--- src/rtl/led_matrix_column_scanner.sv ---
// Column scanner for the 5x7 LED matrix with a double-buffered frame.
// Frames swap only at the column-4 wrap so a scan never tears.
module led_matrix_column_scanner #(
  parameter int CLK_DIV        = 50000,
  parameter int BLANK_CYCLES   = 16,
  parameter bit COL_ACTIVE_LOW = 1'b1
) (
  input  logic        clk,
  input  logic        reset,
  input  logic [34:0] frame_in,
  input  logic        frame_valid,
  output logic        frame_ready,
  output logic [34:0] active_frame,
  output logic [2:0]  bin_number,
  output logic [4:0]  cols,
  output logic        blank,
  output logic        frame_done
);

  localparam int SW =
    (CLK_DIV > 1) ? $clog2(CLK_DIV) : 1;
  localparam logic [SW-1:0] BLANK_LAST =
    SW'(BLANK_CYCLES - 1);
  localparam logic [SW-1:0] SLOT_LAST =
    SW'(CLK_DIV - 1);
  localparam logic [4:0] COLS_OFF =
    COL_ACTIVE_LOW ? 5'b11111 : 5'b00000;

  typedef enum logic {
    s_blank,
    s_drive
  } state_t;

  state_t        state;
  state_t        state_n;
  logic [SW-1:0] slot_cnt;
  logic [SW-1:0] slot_n;
  logic [2:0]    col;
  logic [2:0]    col_n;
  logic [34:0]   pending;
  logic          pend_full;
  logic          pend_full_n;
  logic          slot_end;
  logic          wrap;
  logic          accept;
  logic [4:0]    on;
  logic [4:0]    cols_d;
  logic          blank_d;

  assign slot_end = (state == s_drive) &&
                    (slot_cnt == SLOT_LAST);
  assign wrap     = slot_end && (col == 3'd4);
  assign accept   = frame_valid && frame_ready;

  always_ff @(posedge clk) begin
    if (reset) begin
      state    <= s_blank;
      slot_cnt <= '0;
      col      <= '0;
    end else begin
      state    <= state_n;
      slot_cnt <= slot_n;
      col      <= col_n;
    end
  end

  always_comb begin
    state_n = state;
    slot_n  = slot_cnt + 1'b1;
    col_n   = col;
    unique case (1'b1)
      (state == s_blank): begin
        if (slot_cnt == BLANK_LAST)
          state_n = s_drive;
      end
      (state == s_drive): begin
        if (slot_end) begin
          state_n = s_blank;
          slot_n  = '0;
          col_n   = (col == 3'd4) ? 3'd0
                                  : col + 3'd1;
        end
      end
      default: state_n = s_blank;
    endcase
  end

  // Outputs are computed from next state so they land registered.
  always_comb begin
    on      = 5'b00001 << col_n;
    cols_d  = COLS_OFF;
    blank_d = 1'b1;
    if (state_n == s_drive) begin
      cols_d  = COL_ACTIVE_LOW ? ~on : on;
      blank_d = 1'b0;
    end
    pend_full_n = pend_full;
    if (wrap && pend_full)
      pend_full_n = 1'b0;
    if (accept)
      pend_full_n = 1'b1;
  end

  always_ff @(posedge clk) begin
    if (reset) begin
      cols         <= COLS_OFF;
      blank        <= 1'b1;
      bin_number   <= '0;
      frame_done   <= 1'b0;
      active_frame <= '0;
      pending      <= '0;
      pend_full    <= 1'b0;
      frame_ready  <= 1'b1;
    end else begin
      cols       <= cols_d;
      blank      <= blank_d;
      bin_number <= col_n;
      frame_done <= wrap;
      if (wrap && pend_full)
        active_frame <= pending;
      if (accept)
        pending <= frame_in;
      pend_full   <= pend_full_n;
      frame_ready <= !pend_full_n;
    end
  end

endmodule

--- config.mk ---
export PLATFORM = ihp-sg13g2
export DESIGN_NAME = led_matrix_column_scanner
export DESIGN_NICKNAME = d
export VERILOG_FILES = /design/src/rtl/led_matrix_column_scanner.sv
export SDC_FILE = /design/constraint.sdc
export NUM_CORES = 1
export LEC_CHECK = 0
export ABC_AREA = 0
export BUFFER_PORTS_ARGS = -buffer_cell sg13g2_buf_1
export CORE_MARGIN = 24
export CORE_UTILIZATION = 56
export CTS_CLUSTER_SIZE = 7
export DETAILED_ROUTE_END_ITERATION = 16
export PLACE_DENSITY = 0.93
export SETUP_SLACK_MARGIN = 0.1
export SYNTH_ARGS = -nofsm -noshare
export SYNTH_HDL_FRONTEND = slang
export SYNTH_SLANG_ARGS = --single-unit
--- constraint.sdc ---
create_clock -name clk -period 1.65 [get_ports clk]
set_input_delay 0.0825 -clock clk [delete_from_list [all_inputs] [get_ports clk]]
set_output_delay 0.0825 -clock clk [all_outputs]
set_load 0.01 [all_outputs]
==> summary.txt, run 1 <==
Die
  – I/O pin cnt: 84
  – Die height: about 170 um
  – Die width: around 170 um
  – Tap Cells: 0
  – DIE AREA: approximately 29000 um^2
  – Rows: 31
  – Initial core utilization: about 58%
  – Core Area: 14300 um^2

Clocking
  – Clock network latency to the later pin of the worst-skew pair: around 0.34 ns
  – Root Driver: buf_4
  – # Post-CTS Setup Buffers: 0
  – CTS max path bufs: 2
  – CTS tree: built
  – CTS buffer count: 17
  – Clk sinks: between 90 and 100
  – # resized after CTS: 0
  – Clk slew on worst S/H paths: 0.04 ns
  – H-tree depth: 4
  – CTS Hold Bufs: 35

Power
  – PwrDens: around 460 nW/um^2
  – Sequential share of power: approximately two thirds
  – Clk pwr share: 27.4%
  – Leak Pwr: 297 nW
  – Max IR drop VDD: between 5 and 6 mV
  – Combinational share of power: 5.4%
  – Psw: between 0.7 and 0.8 mW
  – Cell internal pwr: 4.18 mW
  – Sw Ratio: between 10% and 20%

Layout
  – Share of cells above drive strength 1: roughly 4.1%
  – Layout area overhead: 27.9%
  – Diodes inserted: 0
  – Multi-input gate area: ~3200 um^2
  – Fill cells: 576
  – Design area: 10700 um^2
  – Final Util: 74.8%
  – Final nets: approximately 730
  – Register area: ~4800 um^2

Timing
  – Slew Viols, Final: 0
  – Final Skew: 0.00628 ns
  – Final Cycle Share: approximately 87%
  – Sum Neg Setup Slack: 0 ns
  – Hold WS: ~0.13 ns
  – RSZ-0062 raised after global routing: false
  – Final Hold Vio Count: 0
  – Worst-margin pin slew: 0.339 ns
  – Max-fanout violation count: 1
  – Slew Limit Headroom: around 86%
  – Fin worst setup slack: 0.217 ns
  – Final setup viols: 0
  – Achievable Freq: about 0.7 GHz
  – Post-layout minimum cycle time: approximately 1.4 ns

Detailed routing
  – Routed WL: 16200 um
  – DR vias/cell: approximately 5.2
  – Drt first pass iters: 4
  – Post-DRT Antenna Nets: 0
  – Via total after detailed routing: ~3700
  – Routed len/inst: between 20 and 25 um
  – Initial DRC count: between 200 and 250
  – Post-route DRC: 0

Setup path
  – Reg2reg start: slot_cnt[11]
  – Crit Path Max Fanout: 8
  – Worst Reg-to-Reg Cells: 6
  – Register-to-register setup slack: 0.22 ns
  – CP Data Required Time: 1.87 ns
  – Setup CP Type: register to register
  – CP endpoint kind: register
  – Crit path launch type: register
  – Critical Path AT: between 1.5 and 2 ns
  – Origin of the worst setup path: slot_cnt[11]

Status
  – Status: finished, violations left
  – Violated checks: fanout limit

Job
  – Max capacitance violation total: 0

Place
  – Placed Area: 9690 um^2
  – HPWL after DPL: 11900 um
  – GP Congestion: 0.556
  – Pre-CTS WS: around 0.21 ns
  – IO buf count: 83

Synthesis
  – Synth Instances: approximately 450
  – Post-synth cell types: 31
  – Largest family of logic cells by synthesized area: simple AND/OR/NAND/NOR gates
  – Multiplexer area fraction after synthesis: under 10%
  – Compound-Gate Fraction of Synth Area: roughly 5.7%
  – Seq cells post-synth: between 90 and 100
  – Synth Warn #: 1
  – Register area share after synthesis: just under 60%
  – Post-synthesis simple-gate area fraction: 21.8%
  – Syn_area_per_cell: around 19 um^2
  – Primary FF master, synth: dfrbpq_1
  – XOR/XNOR Fraction of Synth Area: 1.90%
  – Post-Syn Area: 8390 um^2

Global routing
  – Initial antenna violation count: 0
  – All-layer global routing usage: just under 8%
  – Gr ovfl total: 0
  – Largest net degree at the start of global routing: 17
  – First-pass GRT wire length: approximately 25000 um
  – Vias in the first global route: roughly 3700

Hold path
  – Hold Crit Depth: 4
  – Hold WC Path Type: input pin to register
  – Min-delay src: frame_valid
power by group through the flow:
stage,Clock (mW),Combinational [mW],Sequential (mW)
finish,1.35,0.268,3.32
global route,1.47,0.296,3.32
CTS,1.37,0.257,3.32
detailed placement,0,0.201,3.35
global placement,0,0.193,3.35
floorplan,0,0.137,3.35
cells in the mapped netlist (2+ instances only):
master    count  area (um^2)
nand2_1      80          581
or4_1         2         29.0
nor2b_1      73          662
nor4_1        3         32.7
a21oi_1      41          372
nand3_1       7         63.5
buf_16        3          136
a21o_1        3         38.1
o21ai_1       6         54.4
mux2_1       32          581
nand4_1       8         87.1
nor2_1       21          152
mux2_2        5         99.8
and2_1        3         27.2
dfrbpq_1     99         4850
or3_1         4         50.8
xnor2_1       8          116
buf_1        24          174
xor2_1        3         43.5
nor3_1        7         63.5
inv_1         7         38.1
path summary, 6_finish.rpt:
kind	end
min	pending[6]
max reg2reg	active_frame[5]
min reg2reg	pending[7]
max	active_frame[5]
state kept, by name (all words and copies together), names as in the netlist, 3 cells and up:
signal,cells
active_frame,35
bin_number,3
pending,35
cols,5
slot_cnt,16
per-layer routing:
layer	GRT usage, %	share of wire, %	wire length [um]	vias to the layer above
Metal3	10.7	39	6350	101
Metal4	0.125	3.7	599	0
Metal2	21.2	57	9240	1633
Metal5	0	0	0	-
Metal1	-	-	-	1968
logic make-up (layout without fill, tap and decap cells):
group / Yosys count / after routing
multiplexers: 37 / 37
AO/OA/AOI/OAI: 51 / 51
XOR/XNOR: 11 / 11
other: 1 / 99
flip-flops: 99 / 99
AND/OR/NAND/NOR: 214 / 214
buffers and inverters: 36 / 196
layout by cell type, fill, tap and decap left out, types with 2 or more instances in the layout:
master           n
nand4_1          8
nor2_1          21
mux2_2           5
nor3_1           7
dfrbpq_1        99
buf_1          120
nand2_1         80
buf_8           18
nor2b_1         73
xnor2_1          8
nand3_1          7
a21o_1           3
o21ai_1          6
or3_1            4
xor2_1           3
inv_1           20
mux2_1          32
and2_1           3
or4_1            2
nor4_1           3
buf_2            2
dlygate4sd3_1   35
tiehi           99
a21oi_1         41
area by class of cell:
| type | instances | share of cell area (%) |
|---|---|---|
| clock buffer | 17 | 3.65 |
| clock inverter | 13 | 0.660 |
| inverter | 7 | 0.355 |
| multi-input combinational | 313 | 29.4 |
| sequential | 99 | 45.2 |
| tie | 99 | 6.70 |
| timing repair buffer | 159 | 14.1 |
worst max-delay path, stage by stage, from the launching register on:
cell      delay, ns
dfrbpq_1       0.20
or4_1          0.24
or3_2          0.21
nor4_2         0.13
buf_8          0.13
buf_1          0.21
mux2_1         0.21
metrics by stage:
step | std cells | power (mW)
detailed placement | 642 | 3.56
finish | 707 | 4.94
global route | 707 | 5.09
floorplan | 547 | 3.49
global placement | 642 | 3.54
CTS | 707 | 4.94
Power figures use the tool's default switching activity.
==> run 2, diff against run 1 <==
--- a/config.mk
+++ b/config.mk
@@ -7,9 +7,10 @@
 export LEC_CHECK = 0
 export ABC_AREA = 0
 export BUFFER_PORTS_ARGS = -buffer_cell sg13g2_buf_1
+export CELL_PAD_IN_SITES_DETAIL_PLACEMENT = 0
+export CELL_PAD_IN_SITES_GLOBAL_PLACEMENT = 1
 export CORE_MARGIN = 24
-export CORE_UTILIZATION = 56
-export CTS_CLUSTER_SIZE = 7
+export CORE_UTILIZATION = 46
 export DETAILED_ROUTE_END_ITERATION = 16
 export PLACE_DENSITY = 0.93
 export SETUP_SLACK_MARGIN = 0.1
==> constraint.sdc (replaced) <==
create_clock -name clk -period 1.6 [get_ports clk]
set_input_delay 0.08 -clock clk [delete_from_list [all_inputs] [get_ports clk]]
set_output_delay 0.08 -clock clk [all_outputs]
set_load 0.01 [all_outputs]
==> run 2 against run 1 <==
The flow still finishes with violations (fanout limit). Sequential share of layout area is 0.18 points lower. Via count is 4.4% lower. Clock skew hardly changed. Non-clock buffer count is 7 higher. Combinational power hardly changed. First-iteration DRC count is 50% lower. Register-to-register slack hardly changed. Setup slack better by 0.012 ns. Critical path depth stayed put. Final cell count is 0.99% higher. Global-route usage is 1.6 points lower. Highest routed layer unchanged.
==> summary.txt, run 2 (synthesis gave the netlist of run 1 again) <==
Setup path
  – Critical Path, Cell by Cell: nand4_1 -> or3_2 -> nor4_2 -> buf_8 -> buf_2 -> mux2_1
  – CP Data Required Time: 1.82 ns
  – Crit Path Max Fanout: 8
  – Crit path launch type: register
  – Setup CP Type: register to register
  – CP endpoint kind: register
  – Slowest CP cell: or3_2
  – Critical Path AT: 1.59 ns
  – Critical Path Max Stage Delay: between 0.2 and 0.25 ns

Place
  – IO buf count: 83
  – GP Congestion: ~0.53
  – DP Cell Count: roughly 650
  – HPWL after DPL: between 10000 and 15000 um

Layout
  – Diodes inserted: 0
  – Layout area overhead: 28.4%
  – Final cell count without fillers: roughly 710
  – Share of cells above drive strength 1: under 10%
  – Top flop regs: active_frame (35), pending (35), slot_cnt (16)
  – Commonest non-fill, non-tap cell in the layout: buf_1
  – Final nets: approximately 740
  – Commonest non-fill, non-tap cells in the layout: buf_1 (124), dfrbpq_1 (99), tiehi (99)

Global routing
  – Largest net degree at the start of global routing: 17
  – Vias in the first global route: 3811
  – Gr ovfl total: 0
  – All-layer global routing usage: under 10%
  – Initial antenna violation count: 0
  – First-pass GRT wire length: between 20000 and 25000 um

Clocking
  – Clk sinks: just under 100
  – Clock network latency to the later pin of the worst-skew pair: approximately 0.33 ns
  – CTS buffer count: 17
  – # Post-CTS Setup Buffers: 0
  – Root Driver: buf_4
  – CTS max path bufs: 2
  – CTS tree: built
  – Clk slew on worst S/H paths: roughly 0.04 ns
  – H-tree depth: 4

Detailed routing
  – Metal2 WL: around 8300 um
  – DR WL Metal4: between 300 and 400 um
  – DR vias/cell: between 4 and 5
  – Post-route DRC: 0
  – Post-DRT Antenna Nets: 0
  – Drt first pass iters: 4
  – Initial DRC count: roughly 120
  – Metal3 wire length: 6140 um
  – Via total after detailed routing: approximately 3500
  – Routed WL: 14800 um
  – Routed len/inst: 20.7 um

Power
  – Max IR drop VDD: approximately 5.7 mV
  – PwrDens: about 470 nW/um^2
  – Leak Pwr: ~500 nW

Die
  – Rows: 35
  – Tap Cells: 0
  – Initial core utilization: ~47%
  – Die height: ~180 um
  – Core Area: roughly 18000 um^2
  – Die width: 183 um
  – DIE AREA: roughly 34000 um^2
  – I/O pin cnt: 84

Timing
  – Achievable Freq: 0.729 GHz
  – Sum Neg Setup Slack: 0 ns
  – Final Hold Vio Count: 0
  – Worst-margin pin slew: roughly 0.32 ns
  – Slew Limit Headroom: 87.3%
  – Final Skew: 0.00591 ns
  – Max-fanout violation count: 1
  – Final Cycle Share: a little under nine tenths
  – Post-layout minimum cycle time: 1.37 ns
  – Slew Viols, Final: 0
  – Final setup viols: 0
  – RSZ-0062 raised after global routing: false

Hold path
  – Hold WC Path Type: input pin to register

Job
  – Max capacitance violation total: 0

Status
  – Violated checks: fanout limit
  – Status: finished, violations left
[run 2: final cells by class]
type	count	area, um^2
Clock buffer	17	392
Multi-Input combinational cell	313	3150
Tie cell	99	719
Clock inverter	13	70.8
Fill cell	919	7070
Timing Repair Buffer	166	1550
Sequential cell	99	4850
Inverter	7	38.1
[run 2: final timing paths]
path | start | endpoint | slack [ns] | cells after the start
setup / recovery | slot_cnt[1] | active_frame[4] | 0.23 | 6
hold / removal | reset | active_frame[3] | 0.12 | 3
setup reg to reg | slot_cnt[1] | active_frame[4] | 0.23 | 6
hold reg to reg | pending[17] | pending[17] | 0.29 | 2
[run 2: routing by layer]
metal	share of wire, %	global-route usage, %	vias up
Metal1	-	-	1980
Metal2	56	15.8	1505
Metal3	42	9.22	53
Metal4	2.3	0.120	0
Metal5	0	0	-
[run 2: critical path: cells and delay by family (launching register included)]
kind | cells | cell delay, ns
buffers and inverters | 2 | 0.28
DFF | 1 | 0.22
muxes | 1 | 0.19
and+or+nand+nor | 3 | 0.56
[run 2: stage by stage]
step | hold slack, ns | setup slack, ns | power, mW | util, % | cell area (um^2)
after detailed placement | 0.249 | 0.166 | 3.67 | 54.6 | 9730
final | 0.118 | 0.229 | 5.08 | 60.4 | 10800
after global placement | 0.244 | 0.212 | 3.66 | 54.5 | 9720
after global routing | 0.0985 | 0.139 | 5.25 | 60.4 | 10800
after CTS | 0.109 | 0.155 | 5.12 | 60.3 | 10800
after floorplan | 0.186 | 0.400 | 3.59 | - | 9100
[run 2: repair_timing]
item | 4_1_cts | 5_1_grt
hold buffers | 35 | 0
resized for setup | 0 | 1
setup endpoints to repair | 0 | 8
hold endpoints to repair | 35 | 0
[run 2: power breakdown]
group	internal [mW]	switching, mW
logic	0.126	0.141
clock network	0.779	0.612
registers	3.40	0.0203
total	4.31	0.773
==> run 3, diff against run 2 <==
--- a/config.mk
+++ b/config.mk
@@ -9,7 +9,6 @@
 export BUFFER_PORTS_ARGS = -buffer_cell sg13g2_buf_1
 export CELL_PAD_IN_SITES_DETAIL_PLACEMENT = 0
 export CELL_PAD_IN_SITES_GLOBAL_PLACEMENT = 1
-export CORE_MARGIN = 24
 export CORE_UTILIZATION = 46
 export DETAILED_ROUTE_END_ITERATION = 16
 export PLACE_DENSITY = 0.93
==> constraint.sdc (replaced) <==
create_clock -name clk -period 1.5 [get_ports clk]
set_input_delay 0.075 -clock clk [delete_from_list [all_inputs] [get_ports clk]]
set_output_delay 0.075 -clock clk [all_outputs]
set_load 0.01 [all_outputs]
==> run 3 against run 2 <==
The run still ends with fanout limit unresolved. Flip-flop and latch count unchanged. Setup slack got worse by 0.058 ns. Critical path depth did not move. Final area is 0.22% lower. Clock power up 7%. Non-clock buffer count decreased by 7. Combinational power increased by 6%. Die area shrank 14%. Sequential power increased by 6.7%. Sequential share of layout area up 0.099 points. Final cell count is 0.98% lower. Critical path type unchanged. Largest cell class unchanged.
==> summary.txt, run 3 (synthesis gave the netlist of run 1 again) <==
Global routing
  – First-pass GRT wire length: 23200 um
  – Gr ovfl total: 0
  – Initial antenna violation count: 0
  – Largest net degree at the start of global routing: 17
  – All-layer global routing usage: around 7%
  – Vias in the first global route: around 3700

Power
  – Clk pwr share: between 20% and 30%
  – Sw Ratio: ~15%
  – Cell internal pwr: 4.59 mW
  – Psw: 0.829 mW
  – Leak Pwr: 497 nW
  – Combinational share of power: 5.2%
  – PwrDens: between 500 and 600 nW/um^2
  – Sequential share of power: about two thirds
  – Max IR drop VDD: 10.5 mV

Die
  – Rows: 35
  – Core Area: 17800 um^2
  – Tap Cells: 0
  – I/O pin cnt: 84
  – DIE AREA: approximately 29000 um^2
  – Initial core utilization: 47.2%
  – Die width: between 150 and 200 um
  – Die height: about 170 um

Status
  – Violated checks: fanout limit
  – Status: finished, violations left

Timing
  – Fin worst setup slack: 0.171 ns
  – Post-layout minimum cycle time: 1.33 ns
  – Final Skew: between 0.006 and 0.007 ns
  – Max-fanout violation count: 1
  – RSZ-0062 raised after global routing: true
  – Hold WS: roughly 0.1 ns
  – Final Hold Vio Count: 0
  – Worst-margin pin slew: 0.332 ns
  – Sum Neg Setup Slack: 0 ns
  – Achievable Freq: ~0.75 GHz
  – Final Cycle Share: 88.6%
  – Slew Viols, Final: 0
  – Final setup viols: 0
  – Slew Limit Headroom: 86.7%

Layout
  – Final cell count without fillers: a little over 700
  – Top flop regs: active_frame (35), pending (35), slot_cnt (16)
  – Commonest non-fill, non-tap cell in the layout: buf_1
  – Final nets: between 700 and 800
  – Diodes inserted: 0
  – Layout area overhead: 28.1%
  – Share of cells above drive strength 1: under 10%
  – Fill cells: about 910
  – Commonest non-fill, non-tap cells in the layout: buf_1 (111), dfrbpq_1 (99), tiehi (99)
  – Final Util: roughly three fifths

Hold path
  – Hold path endpoint: pending[34]
  – Hold WC Path Type: input pin to register
  – Hold Crit Depth: 3
  – Min-delay src: reset

Setup path
  – Reg2reg start: slot_cnt[11]
  – Register-to-register setup slack: between 0.15 and 0.2 ns
  – Crit path launch type: register
  – CP Data Required Time: roughly 1.7 ns
  – Critical Path AT: roughly 1.6 ns
  – End of the worst register-to-register path: active_frame[21]
  – Setup CP Type: register to register
  – Worst Reg-to-Reg Cells: 6
  – Crit Path Max Fanout: 8
  – CP endpoint kind: register

Clocking
  – CTS max path bufs: 2
  – H-tree depth: 4
  – CTS tree: built
  – Clk slew on worst S/H paths: about 0.04 ns
  – Clock network latency to the later pin of the worst-skew pair: around 0.34 ns
  – Clk sinks: roughly 100
  – CTS buffer count: 17
  – Root Driver: buf_4

Place
  – Pre-CTS WS: 0.0544 ns
  – DP Cell Count: ~640
  – IO buf count: 83
  – GP Congestion: between 0.5 and 0.6
  – HPWL after DPL: approximately 11000 um

Detailed routing
  – Initial DRC count: roughly 150
  – Routed len/inst: approximately 20 um
  – Routed WL: 14400 um
  – Drt first pass iters: 4
  – Via total after detailed routing: around 3500
  – Post-route DRC: 0
  – Post-DRT Antenna Nets: 0
  – DR vias/cell: approximately 5

Job
  – Max capacitance violation total: 0
[run 3: changes by cell type in the layout (fill, tap and decap cells not counted), sizes merged]
cell  before  now
buf      148  141
[run 3: per-stage QoR]
step / total power [mW] / cell area (um^2)
2_1_floorplan: 3.83 / 9100
3_3_place_gp: 3.90 / 9690
3_5_place_dp: 3.91 / 9690
4_1_cts: 5.47 / 10700
5_1_grt: 5.60 / 10700
6_report: 5.42 / 10700
[run 3: metal layers]
| metal | wire length, um | up-vias | track usage (%) | part of all wire [%] |
|---|---|---|---|---|
| Metal1 | - | 1968 | - | - |
| Metal2 | 8370 | 1531 | 18.6 | 58 |
| Metal3 | 5870 | 36 | 10.3 | 41 |
| Metal4 | 175 | 0 | 0 | 1.2 |
| Metal5 | 0 | - | 0 | 0 |
[run 3: what timing repair did]
item / CTS / global route
gates resized for setup: 1 / 4
endpoints found under the setup margin: 8 / 32
setup buffers: 0 / 1
endpoints found under the hold margin: 35 / 0
hold buffers: 35 / 0
pin swaps: 0 / 1
[run 3: final cells by class]
class                      instances  area (um^2)  area share, %
clock buffer                      17          392           3.65
clock inverter                    13         70.8          0.658
inverter                           7         38.1          0.355
multi-input combinational        313         3150           29.3
sequential                        99         4850           45.1
tie                               99          719           6.69
timing repair buffer             159         1530           14.2
[run 3: worst max path at each step]
stage                       end    startpoint  depth (start not counted)
2_1_floorplan   active_frame[0]   slot_cnt[5]                          6
3_3_place_gp   active_frame[29]   slot_cnt[1]                          6
3_5_place_dp   active_frame[23]   slot_cnt[0]                          6
4_1_cts        active_frame[11]   slot_cnt[0]                          6
5_1_grt        active_frame[11]  slot_cnt[11]                          6
6_report       active_frame[21]  slot_cnt[11]                          6
[run 3: power by group through the flow]
| stage | logic, mW | registers, mW | clock network, mW |
|---|---|---|---|
| 5_1_grt | 0.316 | 3.65 | 1.63 |
| 3_3_place_gp | 0.216 | 3.69 | 0 |
| 2_1_floorplan | 0.151 | 3.68 | 0 |
| 4_1_cts | 0.278 | 3.65 | 1.54 |
| 3_5_place_dp | 0.222 | 3.69 | 0 |
| 6_report | 0.281 | 3.65 | 1.49 |
[run 3: critical path, cell delays in order, from the launching register on]
cell and delay (ns):
dfrbpq_1 0.20, or4_1 0.24, or3_2 0.21, nor4_2 0.12, buf_8 0.13, buf_1 0.13, mux2_1 0.19
